**src/rtl/alu.sv**
```systemverilog
// alu: combinational 8/16-bit arithmetic-logic unit for the f8 core.
// Results and condition outputs are combinational with zero latency. The only
// state is flags_q, a debug copy of the previous cycle's {n,z,c}.
module alu (
  input  logic        clk,
  input  logic        reset,
  input  logic [4:0]  aluinst,
  input  logic [15:0] op0,
  input  logic [15:0] op1,
  input  logic [15:0] op2,
  input  logic        c_in,
  input  logic        swapop_in,
  output logic [15:0] result_reg,
  output logic [15:0] result_mem,
  output logic        c_out,
  output logic        z_out,
  output logic        n_out,
  output logic [2:0]  flags_q
);

  localparam logic [4:0] OP_SUB    = 5'd0;
  localparam logic [4:0] OP_SBC    = 5'd1;
  localparam logic [4:0] OP_ADD    = 5'd2;
  localparam logic [4:0] OP_ADC    = 5'd3;
  localparam logic [4:0] OP_OR     = 5'd4;
  localparam logic [4:0] OP_AND    = 5'd5;
  localparam logic [4:0] OP_XOR    = 5'd6;
  localparam logic [4:0] OP_SRL    = 5'd7;
  localparam logic [4:0] OP_SLL    = 5'd8;
  localparam logic [4:0] OP_RRC    = 5'd9;
  localparam logic [4:0] OP_RLC    = 5'd10;
  localparam logic [4:0] OP_INC    = 5'd11;
  localparam logic [4:0] OP_DEC    = 5'd12;
  localparam logic [4:0] OP_CLR    = 5'd13;
  localparam logic [4:0] OP_PASS0  = 5'd14;
  localparam logic [4:0] OP_SUBW   = 5'd15;
  localparam logic [4:0] OP_SBCW   = 5'd16;
  localparam logic [4:0] OP_ADDW   = 5'd17;
  localparam logic [4:0] OP_ADCW   = 5'd18;
  localparam logic [4:0] OP_ORW    = 5'd19;
  localparam logic [4:0] OP_XCHB   = 5'd20;
  localparam logic [4:0] OP_ADSW   = 5'd21;
  localparam logic [4:0] OP_SEX    = 5'd22;
  localparam logic [4:0] OP_XCHW   = 5'd23;
  localparam logic [4:0] OP_PASSW0 = 5'd24;

  logic        swap_en;
  logic [15:0] a16;
  logic [15:0] b16;
  logic [7:0]  xchb_mem;
  logic        xchb_bit;
  logic [2:0]  flags_d;

  // Only the two-operand ALU ops honour the swap prefix; everything else reads op0/op1 directly.
  always_comb begin
    swap_en = swapop_in &&
              ((aluinst <= OP_XOR) || ((aluinst >= OP_SUBW) && (aluinst <= OP_ORW)));
    a16 = swap_en ? op1 : op0;
    b16 = swap_en ? op0 : op1;
  end

  // XCHB: select op1[i] and build op1[7:0] with bit i replaced by op0[0].
  assign xchb_bit = op1[op2[2:0]];
  generate
    for (genvar gi = 0; gi < 8; gi++) begin : g_xchb
      assign xchb_mem[gi] = (op2[2:0] == 3'(gi)) ? op0[0] : op1[gi];
    end
  endgenerate

  // Main datapath: byte ops produce r8, word ops r16; flags derive from whichever applies.
  always_comb begin
    logic [7:0]  r8;
    logic [15:0] r16;
    logic        is_word;
    logic        carry;
    r8      = 8'h00;
    r16     = 16'h0000;
    is_word = 1'b0;
    carry   = c_in;
    case (aluinst)
      OP_SUB:    {carry, r8} = {1'b0, a16[7:0]} + {1'b0, ~b16[7:0]} + 9'd1;
      OP_SBC:    {carry, r8} = {1'b0, a16[7:0]} + {1'b0, ~b16[7:0]} + {8'h00, c_in};
      OP_ADD:    {carry, r8} = {1'b0, a16[7:0]} + {1'b0, b16[7:0]};
      OP_ADC:    {carry, r8} = {1'b0, a16[7:0]} + {1'b0, b16[7:0]} + {8'h00, c_in};
      OP_OR:     r8 = a16[7:0] | b16[7:0];
      OP_AND:    r8 = a16[7:0] & b16[7:0];
      OP_XOR:    r8 = a16[7:0] ^ b16[7:0];
      OP_SRL:    begin r8 = {1'b0, op0[7:1]}; carry = op0[0]; end
      OP_SLL:    begin r8 = {op0[6:0], 1'b0}; carry = op0[7]; end
      OP_RRC:    begin r8 = {c_in, op0[7:1]}; carry = op0[0]; end
      OP_RLC:    begin r8 = {op0[6:0], c_in}; carry = op0[7]; end
      OP_INC:    {carry, r8} = {1'b0, op0[7:0]} + 9'd1;
      OP_DEC:    {carry, r8} = {1'b0, op0[7:0]} + 9'h0FF;
      OP_CLR:    r8 = 8'h00;
      OP_SUBW:   begin is_word = 1'b1; {carry, r16} = {1'b0, a16} + {1'b0, ~b16} + 17'd1; end
      OP_SBCW:   begin is_word = 1'b1; {carry, r16} = {1'b0, a16} + {1'b0, ~b16} + {16'h0000, c_in}; end
      OP_ADDW:   begin is_word = 1'b1; {carry, r16} = {1'b0, a16} + {1'b0, b16}; end
      OP_ADCW:   begin is_word = 1'b1; {carry, r16} = {1'b0, a16} + {1'b0, b16} + {16'h0000, c_in}; end
      OP_ORW:    begin is_word = 1'b1; r16 = a16 | b16; end
      OP_XCHB:   r8 = {op0[7:1], xchb_bit};
      OP_ADSW:   begin is_word = 1'b1; {carry, r16} = {1'b0, op0} + {1'b0, {8{op1[7]}}, op1[7:0]}; end
      OP_SEX:    begin is_word = 1'b1; r16 = {{8{op0[7]}}, op0[7:0]}; end
      // XCHW flags describe op0; the swapped result words are patched in below.
      OP_XCHW:   begin is_word = 1'b1; r16 = op0; end
      OP_PASSW0: begin is_word = 1'b1; r16 = op0; end
      // PASS0 and the unused codes 25..31
      default:   begin r8 = op0[7:0]; carry = 1'b0; end
    endcase

    c_out = carry;
    if (is_word) begin
      result_reg = r16;
      z_out      = (r16 == 16'h0000);
      n_out      = r16[15];
    end else begin
      result_reg = {8'h00, r8};
      z_out      = (r8 == 8'h00);
      n_out      = r8[7];
    end
    result_mem = result_reg;

    if (aluinst == OP_XCHB) begin
      result_mem = {8'h00, xchb_mem};
      z_out      = ~xchb_bit;
      n_out      = 1'b0;
    end
    if (aluinst == OP_XCHW) begin
      result_reg = op1;
      result_mem = op0;
    end
  end

  assign flags_d = {n_out, z_out, c_out};

  // Debug status copy of the last condition outputs; cleared asynchronously.
  always_ff @(posedge clk or posedge reset) begin
    if (reset) begin
      flags_q <= 3'b000;
    end else begin
      flags_q <= flags_d;
    end
  end

endmodule

```
**config.mk**
```make
export PLATFORM = ihp-sg13g2
export DESIGN_NAME = alu
export DESIGN_NICKNAME = d
export VERILOG_FILES = /design/src/rtl/alu.sv
export SDC_FILE = /design/constraint.sdc
export NUM_CORES = 1
export LEC_CHECK = 0
export BUFFER_PORTS_ARGS = -buffer_cell sg13g2_buf_2
export CORE_AREA = 20 20 149 165
export DETAILED_ROUTE_END_ITERATION = 16
export DIE_AREA = 0 0 169 185
export GPL_ROUTABILITY_DRIVEN = 0
export GPL_TIMING_DRIVEN = 0
export PLACE_DENSITY = 0.93
export SKIP_LAST_GASP = 1
export SLEW_MARGIN = 0
export SYNTH_ARGS = -nofsm -noshare
export SYNTH_HDL_FRONTEND = slang
export SYNTH_SLANG_ARGS = --single-unit
```
**constraint.sdc**
```tcl
create_clock -name clk -period 5 [get_ports clk]
set_clock_uncertainty 0.1 [all_clocks]
set_input_delay 1 -clock clk [delete_from_list [all_inputs] [get_ports clk]]
set_output_delay 1 -clock clk [all_outputs]
set_load 0.02 [all_outputs]
```
==> impl_metrics.json, run 1 <==
{
  "status": "finished, violations left",
  "violations": "setup timing",
  "fp-row-count": 37,
  "synth_comb_area_leader": "simple AND/OR/NAND/NOR gates",
  "finish.net_count": 1425,
  "path_clk_slew_ps": 20,
  "tap_cells": 0,
  "grtUsagemetal4": 0.0514,
  "fin_ws_ps": -79.9,
  "whs_ps": 1030,
  "netlist_instances": 1150,
  "via_count": 10482,
  "ir_worst_vdd_uv": 1040,
  "synth-xor-area-share": 0.0897,
  "synth-seq-cells": 3,
  "synthFlopType": "dfrbpq_1",
  "dp_hpwl_um": 31500,
  "maxCapViolCount": 0,
  "mostFrequentLayoutCells": "buf_1, nor2_1, o21ai_1",
  "final_cells": 1367,
  "synth_compound_area_frac": 0.304,
  "dieArea_sq_um": 31300,
  "rsz0062_at_grt": "yes",
  "min_period_ps": 5080,
  "power_w": 0.000703,
  "finalHoldViolCount": 0,
  "internal-power_w": 0.000327,
  "p_comb_frac": 0.869,
  "swShare": 0.535,
  "cts_sinks": 3,
  "relSlewSlack": 0.557,
  "grt_use_metal2": 0.408,
  "cp_top_family": "simple AND/OR/NAND/NOR gates",
  "slowest_delay_ps": 290,
  "drv_fanout": 0,
  "synth_nets": 1207,
  "yosysWarnings": 1,
  "drt-initial-drc-count": 1504,
  "num_antenna_cells": 0,
  "cp_data_arrival_time_ps": 3980,
  "tritoncts": "done",
  "firstDrtPassIters": 5,
  "numPortBuffers": 53,
  "fmax_mhz": 197,
  "layout_commonest_cell": "buf_1",
  "wirelength_um": 41100,
  "grt_pass1_wl_um": 59000,
  "grt-busiest-layer": "Metal2",
  "slew_violations": 0,
  "synthMuxAreaShare": 0.0763,
  "antenna_found_initial": 0,
  "yosys.area_share.simple": 0.392,
  "ys_types": 37,
  "drive_gt1_frac": 0.108,
  "fp.coreArea_sq_um": 18000,
  "critPathCaptureType": "output pin",
  "grtUsageTotal": 0.163,
  "top_register": "flags_q",
  "netlist_area_sq_um": 11500,
  "area_growth_syn_to_layout_pct": 18.6,
  "p_leak_nw": 366,
  "crit_buf_inv": 8,
  "root_buffer": "buf_8",
  "final_util": 0.758,
  "clkPwrFrac": 0.079,
  "die_x_um": 169,
  "cp.required_ps": 3900,
  "clockBufferDepth": 2,
  "setup_viol": 1,
  "p_per_area_nw_per_um2": 51.5,
  "ctsHoldBuffers": 0,
  "ant_nets": 0,
  "drt-wirelength-per-cell_um": 30.1,
  "power.switching_w": 0.000376,
  "initial_core_util": 0.639,
  "fin_tns_setup_ps": -79.9,
  "viasPerCell": 7.67,
  "post-route-drc-count": 0,
  "postSynthAreaPerCell_sq_um": 9.99,
  "cp_slowest_cell": "a221oi_1",
  "use_metal3": 0.220,
  "grt_pass1_vias": 8780,
  "period_share": 1.02,
  "gr-total-overflow": 0,
  "ys_seq_area_frac": 0.0128,
  "worstMarginPinSlew_ps": 1110,
  "ios": 95,
  "die_h_um": 185,
  "hold_class": "in -> async",
  "p_seq_frac": 0.052,
  "path_cells": "buf_2 > buf_4 > buf_1 > nor2b_2 > nand2b_2 > nor3_2 > a221oi_1 > o21ai_1 > buf_4 > buf_16 > buf_8 > a21o_1 > buf_1 > nand2_1 > and3_1 > a221oi_1 > or4_1 > nor4_2 > nand4_1 > o21ai_1 > buf_2",
  "cts_buffers": 3,
  "largest_reg_flops": 3,
  "h-tree-depth": 1,
  "critPathKind": "in -> out",
  "dp.cells": 1286,
  "biggestRegsByFlops": "flags_q x3",
  "critPathMaxFanout": 8,
  "grt_max_degree": 9,
  "startpoint_type": "input pin"
}
==> metrics by stage <==
stage          setup WS, ps  area [sq um]
3_3_place_gp          -29.1         12000
2_1_floorplan           492         11500
4_1_cts                1.62         12900
5_1_grt                -188         13600
3_5_place_dp           -834         12600
6_report              -79.9         13600
==> synth_stat cells, drive strengths merged, types with 15 or more instances <==
cell | number | area share
xor2 | 24 | 0.030
a21o | 24 | 0.027
or2 | 18 | 0.014
inv | 51 | 0.024
and3 | 15 | 0.017
a221oi | 47 | 0.059
nor4 | 16 | 0.017
a22oi | 32 | 0.030
xnor2 | 47 | 0.059
buf | 128 | 0.10
and2 | 27 | 0.021
nand2 | 105 | 0.067
mux2 | 42 | 0.066
a21oi | 120 | 0.096
nand2b | 36 | 0.029
nor3 | 53 | 0.042
nand3 | 38 | 0.030
nor2 | 142 | 0.090
nand4 | 17 | 0.016
nor2b | 16 | 0.013
o21ai | 116 | 0.092
==> worst max path at each step <==
stage | slack (ps) | depth (start not counted) | startpoint | end
2_1_floorplan | 490 | 17 | aluinst[4] | z_out
3_3_place_gp | -30 | 20 | op0[0] | n_out
3_5_place_dp | -830 | 26 | aluinst[4] | z_out
4_1_cts | 2 | 21 | aluinst[3] | z_out
5_1_grt | -190 | 21 | op0[5] | z_out
6_report | -80 | 21 | op0[5] | z_out
==> power by group through the flow <==
stage          combinational (W)  clock (W)  sequential (W)
2_1_floorplan           0.000374          0       0.0000389
3_3_place_gp            0.000496          0       0.0000370
3_5_place_dp            0.000529          0       0.0000371
4_1_cts                 0.000545  0.0000560       0.0000369
5_1_grt                 0.000644  0.0000584       0.0000371
6_report                0.000610  0.0000555       0.0000369
==> layer usage <==
layer / share of wire / routed length [um]
Metal5: 0.017 / 681
Metal3: 0.38 / 15500
Metal4: 0.23 / 9540
Metal2: 0.38 / 15400
==> cells by family after synthesis <==
group,count (synthesis)
compound gates,339
xor+xnor,71
buf+inv,179
flops,3
mux,45
simple gates,513
==> final cells by class <==
type,count,area (sq um)
Clock inverter,1,5.44
Buffer,125,1210
Sequential cell,3,147
Fill cell,847,4350
Multi-Input combinational cell,968,10000
Inverter,51,279
Clock buffer,3,70.8
Timing Repair Buffer,216,1920
==> what timing repair did <==
| action | CTS | global route |
|---|---|---|
| endpoints found under the setup margin | 24 | 8 |
| gates resized for setup | 26 | 36 |
| cloned | 0 | 0 |
| pin swaps | 18 | 27 |
| setup buffers | 20 | 62 |
(Power assumes the default switching activity.)
==> run 2, diff against run 1 <==
- ABC_AREA: default -> 1
- CORE_AREA: 20 20 149 165 -> 20 20 131 145
- DIE_AREA: 0 0 169 185 -> 0 0 151 165
- PLACE_DENSITY: 0.93 -> 0.92
==> impl_metrics.json, run 2 <==
{
  "status": "finished, violations left",
  "violations": "setup timing",
  "cts_sinks": 3,
  "die_h_um": 165,
  "fmax_mhz": 183,
  "viasPerCell": 7.24,
  "critPathCaptureType": "output pin",
  "wirelength_um": 31800,
  "ant_nets": 0,
  "tap_cells": 0,
  "path_clk_slew_ps": 30,
  "finish.net_count": 1199,
  "fp.coreArea_sq_um": 13400,
  "multi_input_area_sq_um": 6900,
  "drt-initial-drc-count": 1160,
  "worstMarginPinSlew_ps": 432,
  "yosysWarnings": 1,
  "internal-power_w": 0.000231,
  "drv_fanout": 0,
  "period_share": 1.10,
  "dp.cells": 1001,
  "largest_reg_flops": 3,
  "ir_worst_vdd_uv": 1290,
  "initial_core_util": 0.603,
  "post-route-drc-count": 0,
  "metal3WireLength_um": 11200,
  "min_period_ps": 5480,
  "placed_area_sq_um": 8750,
  "tritoncts": "done",
  "critPathKind": "in -> out",
  "relSlewSlack": 0.828,
  "drt-wirelength-per-cell_um": 27.8,
  "critPathMaxFanout": 5,
  "setup_viol": 21,
  "cpMostUsedCell": "nand2_2",
  "swShare": 0.572,
  "synth.most_common_cell": "nand2_1",
  "via_count": 8263,
  "grtUsageTotal": 0.140,
  "dp_hpwl_um": 20100,
  "cp_data_arrival_time_ps": 4380,
  "drive_gt1_frac": 0.176,
  "top_register": "flags_q",
  "netlist_instances": 919,
  "mostFrequentLayoutCells": "buf_1, nand2_1, inv_1",
  "root_buffer": "buf_4",
  "numPortBuffers": 60,
  "wl_metal4_um": 8320,
  "rsz0062_at_grt": "yes",
  "netlist_area_sq_um": 8050,
  "finalHoldViolCount": 0,
  "die_x_um": 151,
  "cp.depth": 34,
  "cts_buffers": 3,
  "p_comb_frac": 0.874,
  "grt_pass1_vias": 6528,
  "ys_seq_area_frac": 0.0183,
  "synth_nets": 976,
  "yosys-top-cells-area": "nand2_1, nor2_1, inv_1",
  "power.switching_w": 0.000309,
  "area_growth_syn_to_layout_pct": 27.2,
  "cp_top_family": "simple AND/OR/NAND/NOR gates",
  "ios": 95,
  "fin_ws_ps": -478,
  "hold_class": "in -> async",
  "synthFlopType": "dfrbpq_1",
  "finalInstanceArea_sq_um": 10200,
  "dieArea_sq_um": 24900,
  "crit_buf_inv": 10,
  "final_cells": 1141,
  "slowest_delay_ps": 240,
  "h-tree-depth": 1,
  "grt_pass1_wl_um": 40800,
  "nFillCells": 535,
  "synth.largest_area_cell": "nand2_1",
  "netlist.area_leader.share": 0.158,
  "startpoint_type": "input pin",
  "clkPwrFrac": 0.058,
  "regArea_sq_um": 147,
  "antenna_found_initial": 0,
  "maxCapViolCount": 0,
  "postSynthAreaPerCell_sq_um": 8.76,
  "gr-total-overflow": 0,
  "fp-row-count": 32,
  "p_seq_frac": 0.068,
  "routedLengthmetal2_um": 11900,
  "synthTopCellsByCount": "nand2_1, inv_1, nor2_1, a21oi_1, o21ai_1",
  "num_antenna_cells": 0,
  "cp_slowest_cell": "a21oi_1",
  "clockBufferDepth": 2,
  "p_per_area_nw_per_um2": 52.8,
  "grt_max_degree": 9,
  "cp.required_ps": 3900,
  "firstDrtPassIters": 5,
  "synth-seq-cells": 3,
  "slew_violations": 0,
  "p_leak_nw": 287,
  "layout_commonest_cell": "buf_1",
  "ys_types": 36,
  "biggestRegsByFlops": "flags_q x3"
}
run 2: cell types whose count changed after synthesis, moves of 21 or more:
cell and change:
a21oi_1 -37, a221oi_1 -27, and2_1 -22, buf_1 -64, inv_1 +90, mux2_1 -38
nand2_1 +73, nand2_2 +22, nand2b_1 -21, nand3_1 +21, nor2_1 -28, nor3_1 -36
o21ai_1 -46
run 2: area by class of cell:
cell class              count  share of cell area
multi-input cells         726               0.673
inverters                 155              0.0895
plain buffers              35              0.0342
clock buffers               3             0.00425
clock inverters             1            0.000532
flip-flops and latches      3              0.0144
repair buffers            218               0.184
run 2: metal layers:
metal,part of all wire,GRT usage,up-vias
Metal1,-,-,3465
Metal2,0.38,0.358,3494
Metal3,0.35,0.186,1223
Metal4,0.26,0.0415,81
Metal5,0.010,0,-
run 2: cell families (layout without fill, tap and decap cells):
kind of cell,Yosys count,after routing,synth area share
AOI/OAI and AO/OA,207,207,0.257
xor gates and xnor gates,45,45,0.0812
and+or+nand+nor,470,470,0.487
buffers and inverters,190,412,0.148
DFF,3,3,0.0183
muxes,4,4,0.00902
run 2: through the flow:
stage / total power (W) / TNS (ps) / utilization / hold WS (ps) / setup slack, ps
global placement: 0.000382 / -272 / 0.643 / 1140 / -156
global route: 0.000567 / -5900 / 0.767 / 1000 / -590
floorplan: 0.000291 / 0 / - / 1070 / 395
CTS: 0.000453 / 0 / 0.708 / 983 / 0.766
detailed placement: 0.000395 / -2330 / 0.655 / 1140 / -446
finish: 0.000540 / -3950 / 0.767 / 986 / -478
run 2: power groups by stage:
stage / Sequential (W) / Clock (W) / Combinational [W]
3_5_place_dp: 0.0000372 / 0 / 0.000358
3_3_place_gp: 0.0000370 / 0 / 0.000345
5_1_grt: 0.0000370 / 0.0000335 / 0.000496
6_report: 0.0000369 / 0.0000311 / 0.000472
4_1_cts: 0.0000370 / 0.0000318 / 0.000384
2_1_floorplan: 0.0000390 / 0 / 0.000252
run 2: worst max path at each step:
stage / end / startpoint
after floorplan: z_out / aluinst[1]
after global placement: z_out / aluinst[0]
after detailed placement: z_out / aluinst[0]
after CTS: z_out / aluinst[2]
after global routing: flags_q[1] / aluinst[3]
final: z_out / aluinst[1]
run 2: what timing repair did:
action | in CTS | in global routing
pin swaps | 22 | 55
setup endpoints to repair | 10 | 33
setup buffers | 76 | 78
hold buffers | 0 | 0
gates resized for setup | 24 | 61
==> run 3, diff against run 2 <==
- SETUP_SLACK_MARGIN: default -> 0.02
==> impl_metrics.json, run 3 (synthesized netlist as in run 2, its figures left out) <==
{
  "drt-initial-drc-count": 1189,
  "area_growth_syn_to_layout_pct": 27.1,
  "hold_class": "in -> async",
  "rsz0062_at_grt": "yes",
  "finalInstanceArea_sq_um": 10200,
  "drive_gt1_frac": 0.181,
  "drt-wirelength-per-cell_um": 28.1,
  "dp_hpwl_um": 20100,
  "die_h_um": 165,
  "crit_buf_inv": 27,
  "ios": 95,
  "firstDrtPassIters": 5,
  "dieArea_sq_um": 24900,
  "internal-power_w": 0.000233,
  "finalHoldViolCount": 0,
  "fmax_mhz": 184,
  "p_seq_frac": 0.068,
  "gr-total-overflow": 0,
  "critPathKind": "in -> reg",
  "min_period_ps": 5440,
  "biggestRegsByFlops": "flags_q x3",
  "grt_pass1_wl_um": 41800,
  "tritoncts": "done",
  "clkPwrFrac": 0.057,
  "largest_reg_flops": 3,
  "ant_nets": 0,
  "p_per_area_nw_per_um2": 53.4,
  "ir_worst_vdd_uv": 1250,
  "p_leak_nw": 285,
  "slew_violations": 0,
  "fp.coreArea_sq_um": 13400,
  "tap_cells": 0,
  "setup_viol": 17,
  "period_share": 1.09,
  "cp_slowest_cell": "buf_1",
  "fp-row-count": 32,
  "cp_top_family": "buffers and inverters",
  "violations": "setup timing",
  "routedLengthmetal2_um": 11900,
  "clockBufferDepth": 2,
  "mostFrequentLayoutCells": "buf_1, nand2_1, inv_1",
  "final_util": 0.766,
  "initial_core_util": 0.603,
  "grtUsageTotal": 0.144,
  "top_register": "flags_q",
  "numPortBuffers": 60,
  "grt_pass1_vias": 6662,
  "status": "finished, violations left",
  "wirelength_um": 31900,
  "wl_metal4_um": 8590,
  "slowest_delay_ps": 210,
  "num_antenna_cells": 0,
  "power.switching_w": 0.000313,
  "grt_max_degree": 9,
  "placed_area_sq_um": 8750,
  "metal3WireLength_um": 11100,
  "via_count": 8254,
  "cp_data_arrival_time_ps": 5380,
  "die_x_um": 151,
  "layout_commonest_cell": "buf_1",
  "critPathMaxFanout": 8,
  "h-tree-depth": 1,
  "cpMostUsedCell": "buf_1",
  "cp.required_ps": 4940,
  "cts_buffers": 3,
  "path_clk_slew_ps": 30,
  "critPathCaptureType": "flip-flop",
  "swShare": 0.572,
  "post-route-drc-count": 0,
  "viasPerCell": 7.26,
  "p_comb_frac": 0.875,
  "worstMarginPinSlew_ps": 412,
  "root_buffer": "buf_4",
  "drv_fanout": 0,
  "relSlewSlack": 0.836,
  "finish.net_count": 1195,
  "antenna_found_initial": 0,
  "maxCapViolCount": 0,
  "cts_sinks": 3,
  "startpoint_type": "input pin",
  "fin_ws_ps": -440
}
run 3: cell count changes in the layout (fill, tap and decap cells not counted), sizes merged:
cell,before,now
buf,256,252
run 3: layout make-up:
type	instances	area [sq um]
Multi-Input combinational cell	726	6910
Clock inverter	1	5.44
Fill cell	541	3120
Inverter	155	918
Timing Repair Buffer	214	1860
Sequential cell	3	147
Clock buffer	3	43.5
Buffer	35	350
run 3: worst max-delay path by stage:
stage | start | endpoint | slack [ps] | cells after the start
floorplan | aluinst[1] | z_out | 390 | 33
global placement | aluinst[0] | z_out | -160 | 33
detailed placement | aluinst[0] | z_out | -450 | 34
CTS | aluinst[2] | result_reg[14] | 20 | 37
global route | op0[0] | flags_q[1] | -600 | 48
finish | op0[0] | flags_q[1] | -440 | 48
run 3: power groups by stage:
stage                     logic [W]  clock network [W]  registers, W
after global routing       0.000503          0.0000335     0.0000370
after floorplan            0.000252                  0     0.0000390
after global placement     0.000345                  0     0.0000370
after detailed placement   0.000358                  0     0.0000372
after CTS                  0.000385          0.0000318     0.0000370
final                      0.000478          0.0000312     0.0000369
run 3: metrics by stage:
| step | instances | total power (W) | hold WS, ps | setup TNS (ps) | setup WS [ps] |
|---|---|---|---|---|---|
| after floorplan | 919 | 0.000291 | 1070 | 0 | 395 |
| after global placement | 979 | 0.000382 | 1140 | -272 | -156 |
| after global routing | 1137 | 0.000573 | 1000 | -5110 | -597 |
| after detailed placement | 1001 | 0.000395 | 1140 | -2330 | -446 |
| final | 1137 | 0.000546 | 986 | -2600 | -440 |
| after CTS | 1084 | 0.000454 | 983 | 0 | 24.3 |
run 3: what timing repair did:
item	CTS	global route
hold buffers	0	0
resized for setup	26	64
pin swaps	23	56
cloned	0	0
endpoints found under the setup margin	12	34
setup buffers	79	71
run 3: metal layers:
| metal | GRT usage | part of all wire |
|---|---|---|
| Metal3 | 0.189 | 0.35 |
| Metal2 | 0.357 | 0.37 |
| Metal4 | 0.0560 | 0.27 |
| Metal5 | 0 | 0.0094 |
